`src/rtl/abro_n_machine.sv`:
```
// N-channel ABRO controller: emits O once every channel has been seen high, then waits for R or Reset.
// Optional partial-progress timeout is enabled by defining ABRO_TIMEOUT_EN.
module abro_n_machine #(
   parameter int N              = 4,
   parameter int ORDERED        = 0,
   parameter int PULSE_O        = 1,
   parameter int TIMEOUT_CYCLES = 16
) (
   input  logic                       Clock,
   input  logic                       Reset,
   input  logic                       R,
   input  logic [N-1:0]               In,
   output logic                       O,
   output logic [1:0]                 State,
   output logic [N-1:0]               Seen,
   output logic [$clog2(N+1)-1:0]     Count
);

   localparam int CW = $clog2(N+1);

   typedef enum logic [1:0] {
      S_WAIT  = 2'b00,
      S_EMIT  = 2'b01,
      S_DONE  = 2'b10,
      S_ERROR = 2'b11
   } state_t;

   state_t          r_state;
   logic            r_o;
   logic [N-1:0]    r_seen;
   logic [CW-1:0]   r_count;

   logic [N-1:0]    w_merged;
   logic [N-1:0]    w_exp_mask;
   logic [N-1:0]    w_above_mask;
   logic            w_all;
   logic            w_exp_hit;
   logic            w_ord_err;
   logic            w_ord_last;

   function automatic logic [CW-1:0] popcount(input logic [N-1:0] v);
      logic [CW-1:0] c;
      c = '0;
      for (int i = 0; i < N; i++) begin
         c = c + CW'(v[i]);
      end
      return c;
   endfunction

   // Ordered mode: one-hot of the expected channel and the set of channels beyond it.
   always_comb begin
      w_merged     = r_seen | In;
      w_all        = &w_merged;
      w_exp_mask   = '0;
      w_above_mask = '0;
      for (int i = 0; i < N; i++) begin
         w_exp_mask[i]   = (CW'(i) == r_count);
         w_above_mask[i] = (CW'(i) >  r_count);
      end
      w_exp_hit  = |(In & w_exp_mask);
      w_ord_err  = |(In & w_above_mask);
      w_ord_last = (r_count == CW'(N-1));
   end

`ifdef ABRO_TIMEOUT_EN
   localparam int TW = $clog2(TIMEOUT_CYCLES+1);

   logic [TW-1:0]   r_timer;
   logic            w_gain;
   logic            w_tmo_active;
   logic            w_tmo_fire;

   always_comb begin
      if (ORDERED != 0) begin
         w_gain = w_exp_hit && !w_ord_err;
      end else begin
         w_gain = (w_merged != r_seen);
      end
      w_tmo_active = (r_state == S_WAIT) && (r_count != '0) && (r_count != CW'(N));
      w_tmo_fire   = w_tmo_active && (r_timer == TW'(TIMEOUT_CYCLES-1));
   end
`else
   logic w_unused_timeout;
   assign w_unused_timeout = (TIMEOUT_CYCLES > 0);
`endif

   always_ff @(posedge Clock) begin
      if (Reset || R) begin
         r_state <= S_WAIT;
         r_o     <= 1'b0;
         r_seen  <= '0;
         r_count <= '0;
`ifdef ABRO_TIMEOUT_EN
         r_timer <= '0;
`endif
      end else begin
         case (r_state)
            S_WAIT: begin
`ifdef ABRO_TIMEOUT_EN
               // Expiry wins over whatever In carries on the same edge.
               if (w_tmo_fire) begin
                  r_seen  <= '0;
                  r_count <= '0;
                  r_timer <= '0;
               end else begin
                  if (w_gain) begin
                     r_timer <= '0;
                  end else if (w_tmo_active) begin
                     r_timer <= r_timer + TW'(1);
                  end
`endif
                  if (ORDERED == 0) begin
                     r_seen  <= w_merged;
                     r_count <= popcount(w_merged);
                     if (w_all) begin
                        r_state <= S_EMIT;
                        r_o     <= 1'b1;
                     end
                  end else if (w_ord_err) begin
                     r_state <= S_ERROR;
                     r_o     <= 1'b0;
                  end else if (w_exp_hit) begin
                     r_seen  <= r_seen | w_exp_mask;
                     r_count <= r_count + CW'(1);
                     if (w_ord_last) begin
                        r_state <= S_EMIT;
                        r_o     <= 1'b1;
                     end
                  end
`ifdef ABRO_TIMEOUT_EN
               end
`endif
            end
            S_EMIT: begin
               r_state <= S_DONE;
               if (PULSE_O != 0) begin
                  r_o <= 1'b0;
               end
            end
            S_DONE: begin
               r_state <= S_DONE;
            end
            default: begin
               r_state <= S_ERROR;
               r_o     <= 1'b0;
            end
         endcase
      end
   end

   assign O     = r_o;
   assign State = r_state;
   assign Seen  = r_seen;
   assign Count = r_count;

endmodule

```
`config.mk`:
```
export PLATFORM = asap7
export DESIGN_NAME = abro_n_machine
export DESIGN_NICKNAME = d
export VERILOG_FILES = /design/src/rtl/abro_n_machine.sv
export SDC_FILE = /design/constraint.sdc
export NUM_CORES = 1
export LEC_CHECK = 0
export BUFFER_PORTS_ARGS = -buffer_cell BUFx2_ASAP7_75t_R
export CORE_AREA = 2.5 2.5 6.6 6.8
export CORNER = TC
export CTS_BUF_LIST = BUFx8_ASAP7_75t_R
export DETAILED_ROUTE_END_ITERATION = 8
export DIE_AREA = 0 0 9.1 9.3
export PLACE_DENSITY = 0.83
export REMOVE_ABC_BUFFERS = 1
export SLEW_MARGIN = 20
export SYNTH_ARGS = -nofsm -noshare
export SYNTH_HDL_FRONTEND = slang
export SYNTH_SLANG_ARGS = --single-unit
```
`constraint.sdc`:
```
# times in ps, capacitances in fF
create_clock -name Clock -period 237 [get_ports Clock]
set_input_delay 11.85 -clock Clock [delete_from_list [all_inputs] [get_ports Clock]]
set_output_delay 11.85 -clock Clock [all_outputs]
set_load 1 [all_outputs]
```
==> results.py, run 1 <==
metrics = {
    "floorplanning": {
        "die_area_um2": 84.6,
        "start_util_pct": 44.3,
        "rows": 15,
        "die-height_um": 9.30,
        "ioPinCount": 17,
        "dieWidth_um": 9.10,
        "core_um2": 16.4,
    },
    "clock_network": {
        "htree_num_levels": 1,
        "cts_num_sinks": 10,
        "clkTransAtPathRegs_ps": 11,
        "numCtsBuffers": 3,
        "root_buffer": "BUFx8",
        "clockBufferDepth": 2,
        "clock_latency_ps": 42,
        "cts_tree": "built",
    },
    "route": {
        "drc": 0,
        "routedWlPerCell_um": 1.57,
        "wl_um": 168,
        "vias_per_cell": 5.07,
        "routed-via-count": 542,
        "drt_iter0_drc": 13,
        "firstDrtPassIters": 2,
        "ant_nets": 0,
    },
    "synthesis": {
        "synth_area_um2": 7.26,
        "synth_seq_cells": 10,
        "yosysWarnings": 1,
        "avgSynthCellArea_um2": 0.140,
        "ys_seq_area_share_pct": 40.2,
        "synth_cells": 52,
        "yosysUniqueCellTypes": 23,
    },
    "global_route": {
        "grt_pass1_wl_um": 257,
        "m3_usage_pct": 4.58,
        "grt_pass1_vias": 543,
        "grt_max_degree": 8,
        "grt_busiest_layer": "M3",
        "grt_overflow": 0,
        "grt_use_m4_pct": 2.08,
        "gr-usage-m2_pct": 4.31,
        "groute.usage.overall_pct": 2.63,
    },
    "worst_setup_path": {
        "crit_type": "flip-flop to flip-flop",
        "required_ps": 274,
        "crit_fanout": 2,
        "cp_data_arrival_time_ps": 276,
        "rrSetupSlack_ps": -1,
        "start_kind": "flip-flop",
        "critPathCaptureType": "flip-flop",
        "ff2ff_path_depth": 6,
    },
    "sta": {
        "min_period_ps": 238,
        "setup_ws_ps": -1.04,
        "finalCritPeriodShare_pct": 100,
        "worst_pin_slew_ps": 64.8,
        "clock_skew_ps": 1.11,
        "rsz0062_at_grt": "yes",
        "setup_violations": 1,
        "finalSetupTns_ps": -1.04,
        "finalHoldViolCount": 0,
        "relSlewSlack_pct": 79.7,
        "hold_slack_ps": 3.80,
        "slew_viol_final": 0,
        "fmax_mhz": 4200,
    },
    "final_layout": {
        "final_cell_mix": "16 x BUFx2, 10 x DFFHQNx1, 7 x INVx1",
        "drive_gt1_share_pct": 58.4,
        "antenna_cells": 0,
        "synthToLayoutAreaGrowth_pct": 44.2,
        "final_cells": 107,
        "stdcell_area_um2": 10.5,
        "final_common_cell": "BUFx2",
        "fin_nets": 87,
        "fillers": 87,
    },
    "run_status": {
        "failed_checks": "setup timing",
        "status": "finished, violations left",
    },
    "power": {
        "p_comb_share_pct": 18.2,
        "leakage_uw": 0.00943,
        "pwr-share-clk_pct": 42.8,
        "swShare_pct": 22.3,
        "internal-power_uw": 109,
        "powerDensity_mw_per_mm2": 13500,
        "p_sw_uw": 31.4,
        "p_seq_share_pct": 39.0,
        "peakVddDrop_v": 0.00421,
    },
    "placement": {
        "io_buffers": 16,
        "placed_cell_area_um2": 9.74,
        "dp_cells": 103,
        "gp_congestion": 0.460,
        "hpwl_um": 141,
        "place_ws_ps": -11.1,
    },
    "min_path": {
        "hold_depth": 3,
        "hold_class": "input port to flip-flop",
    },
    "job": {
        "drv_cap": 0,
    },
}
per-stage QoR:
stage,utilization [%],total power (uW)
detailed placement,59.4,80.5
finish,63.8,141
floorplan,-,70.6
CTS,63.8,141
global route,63.8,145
global placement,59.4,80.0
what timing repair did:
action	in CTS	in global routing
pin swaps	4	1
hold endpoints to repair	0	0
resized for setup	2	0
hold buffers	0	0
setup endpoints to repair	1	1
setup buffers	1	0
registers in the layout (all words and copies together) (netlist names):
name and cells:
Seen 4, Count 3, State 2, O 1
worst max-delay path, stage by stage (launching register included):
cell	delay [ps]
DFFHQNx1	62
INVx4	14
NOR2x2	12
FAx1	57
BUFx3	32
OR3x1	26
AO32x1	28
synth_stat cells (all sizes together):
cell,count,area (um2)
OR3,1,0.0875
NAND2,1,0.146
OR4,1,0.102
AO21,3,0.262
OA21,2,0.204
DFFHQN,10,2.92
OR2,1,0.0875
NOR2,5,0.437
AOI211,2,0.350
AO31,2,0.467
INV,11,0.612
AND3,2,0.175
OA211,1,0.117
AND2,5,0.554
OA222,1,0.175
AO32,2,0.248
FA,1,0.204
OAI21,1,0.117
logic make-up (layout without fill, tap and decap cells):
| group | Yosys count | count (layout) | synth area share [%] |
|---|---|---|---|
| adder cells (fa/ha/maj) | 1 | 1 | 2.81 |
| AND/OR/NAND/NOR | 16 | 16 | 21.9 |
| flip-flops | 10 | 10 | 40.2 |
| AO/OA/AOI/OAI | 14 | 14 | 26.7 |
| buffers and inverters | 11 | 36 | 8.43 |
worst paths after layout:
path         startpoint       end
max             Seen[0]  Count[0]
min                   R   Seen[0]
max reg2reg     Seen[0]  Count[0]
min reg2reg    Count[0]  Count[0]
area by class of cell:
| cell class | instances | area, um2 | area share (%) |
|---|---|---|---|
| Clock buffer | 3 | 0.525 | 5.01 |
| Inverter | 11 | 0.612 | 5.85 |
| Multi-Input combinational cell | 31 | 3.85 | 36.8 |
| Sequential cell | 10 | 2.92 | 27.9 |
| Tap cell | 30 | 0.875 | 8.36 |
| Timing Repair Buffer | 22 | 1.69 | 16.2 |
metal layers:
layer  wire [um]  part of all wire, %  up-vias
M7             0                    0        -
M6             0                    0        0
M5            19                   11        0
M4            19                   11       16
M3            77                   46       25
M2            51                   30      277
M1             -                    -      224
power by group through the flow:
| stage | logic (uW) | clock network, uW | registers [uW] |
|---|---|---|---|
| after floorplan | 14.6 | 0 | 56.0 |
| after global placement | 24.0 | 0 | 56.0 |
| after detailed placement | 24.4 | 0 | 56.1 |
| after CTS | 25.7 | 60.5 | 54.9 |
| after global routing | 26.8 | 63.0 | 55.0 |
| final | 25.6 | 60.3 | 54.9 |
(Power assumes the default switching activity.)
==> run 2, diff against run 1 <==
- PLACE_DENSITY: 0.83 -> 0.81
- clock period: 237 -> 280 ps (I/O delays scaled with it)
==> results.py, run 2 (synthesis gave the netlist of run 1 again) <==
metrics = {
    "route": {
        "wl_m2_um": 55,
        "routed-via-count": 523,
        "vias_per_cell": 5.13,
        "routedWlPerCell_um": 1.54,
        "wl_um": 157,
        "firstDrtPassIters": 2,
        "drc": 0,
        "ant_nets": 0,
        "route.m3.wl_um": 70,
        "dr_wl_m4_um": 19,
        "drt_iter0_drc": 16,
    },
    "worst_setup_path": {
        "critPathCaptureType": "flip-flop",
        "cp_num_buf_inv": 1,
        "cp_data_arrival_time_ps": 292,
        "path_cells": "INVx4 -> NOR2x1 -> FAx1 -> OA211x2 -> AOI211x1",
        "worstReg2RegEnd": "Count[1]",
        "critPathSlowestCell": "FAx1",
        "crit_fanout": 3,
        "rrSetupSlack_ps": 18,
        "required_ps": 310,
        "crit_type": "flip-flop to flip-flop",
        "worst_path_dominant_cell_family": "adder cells",
        "start_kind": "flip-flop",
        "max_stage_delay_ps": 78,
        "r2r_start": "Seen[0]",
        "ff2ff_path_depth": 5,
    },
    "placement": {
        "gp_congestion": 0.482,
        "dp_cells": 98,
        "io_buffers": 16,
        "hpwl_um": 128,
        "placed_cell_area_um2": 9.30,
    },
    "min_path": {
        "min_to": "Seen[0]",
        "hold_depth": 3,
        "hold_class": "input port to flip-flop",
        "hold_start": "In[0]",
    },
    "clock_network": {
        "clockBufferDepth": 2,
        "clkTransAtPathRegs_ps": 11,
        "cts_num_sinks": 10,
        "hold_buffers": 0,
        "cts_setup_buffers": 0,
        "root_buffer": "BUFx8",
        "htree_num_levels": 1,
        "cts_tree": "built",
        "clock_latency_ps": 42,
        "cts_resized": 0,
        "numCtsBuffers": 3,
    },
    "run_status": {
        "status": "finished clean",
    },
    "power": {
        "leakage_uw": 0.00880,
        "peakVddDrop_v": 0.00429,
        "powerDensity_mw_per_mm2": 12800,
        "power.total_uw": 128,
    },
    "sta": {
        "fmax_mhz": 3820,
        "relSlewSlack_pct": 74.9,
        "finalCritPeriodShare_pct": 93.5,
        "rsz0062_at_grt": "no",
        "finalHoldViolCount": 0,
        "finalSetupTns_ps": 0,
        "setup_violations": 0,
        "clock_skew_ps": 1.12,
        "worst_pin_slew_ps": 80.2,
        "min_period_ps": 262,
        "slew_viol_final": 0,
        "hold_slack_ps": 5.89,
    },
    "global_route": {
        "groute.usage.overall_pct": 2.42,
        "grt_max_degree": 8,
        "grt_pass1_wl_um": 256,
        "grt_pass1_vias": 545,
        "grt_overflow": 0,
    },
    "final_layout": {
        "final_common_cell": "BUFx2",
        "drive_gt1_share_pct": 52.8,
        "largest_reg_flops": 4,
        "final_cells": 102,
        "antenna_cells": 0,
        "fin_nets": 81,
        "stdcell_area_um2": 10.0,
        "final_cell_mix": "16 x BUFx2, 10 x DFFHQNx1, 7 x INVx1",
        "synthToLayoutAreaGrowth_pct": 37.7,
    },
    "floorplanning": {
        "die-height_um": 9.30,
        "start_util_pct": 44.3,
        "rows": 15,
        "core_um2": 16.4,
        "die_area_um2": 84.6,
        "ioPinCount": 17,
        "dieWidth_um": 9.10,
    },
    "job": {
        "drv_cap": 0,
    },
}
[run 2: changes by cell type in the layout (fill, tap and decap cells not counted), sizes merged]
cell | previous run | this run
BUF | 25 | 20
[run 2: how the worst max path moves through the flow]
stage | from | to | slack (ps) | cells after the start
2_1_floorplan | Seen[0] | Count[1] | 30 | 5
3_3_place_gp | Seen[0] | Count[1] | 19 | 5
3_5_place_dp | Seen[0] | Count[1] | 14 | 5
4_1_cts | Seen[0] | Count[1] | 19 | 5
5_1_grt | Seen[0] | Count[1] | 2 | 5
6_report | Seen[0] | Count[1] | 18 | 5
[run 2: power breakdown]
part / switching [uW] / internal, uW / total (uW)
Combinational: 9.03 / 8.68 / 17.7
Sequential: 1.37 / 45.1 / 46.5
Clock: 16.1 / 48.1 / 64.2
[run 2: through the flow]
| step | setup WS (ps) | utilization, % |
|---|---|---|
| after global placement | 19.4 | 56.7 |
| final | 18.2 | 61.0 |
| after CTS | 19.4 | 61.0 |
| after floorplan | 30.4 | - |
| after detailed placement | 13.9 | 56.7 |
| after global routing | 2.12 | 61.0 |
[run 2: layer usage]
metal  vias up  GRT usage, %  share of wire, %
M1         213             -                 -
M2         274          4.77                35
M3          25          4.22                45
M4          11          1.94                12
M5           0          1.05               7.0
M6           0             0                 0
M7           -             0                 0
[run 2: worst min-delay path, delay by kind of cell]
family / cells / cell delay [ps]
AND/OR/NAND/NOR: 1 / 16
AO/OA/AOI/OAI: 1 / 13
buffers and inverters: 1 / 16
[run 2: final cells by class]
type	instances	area (um2)
flip-flops and latches	10	2.92
repair buffers	16	1.17
inverters	11	0.612
clock buffers	4	0.700
well taps	30	0.875
fillers	91	6.40
multi-input cells	31	3.73
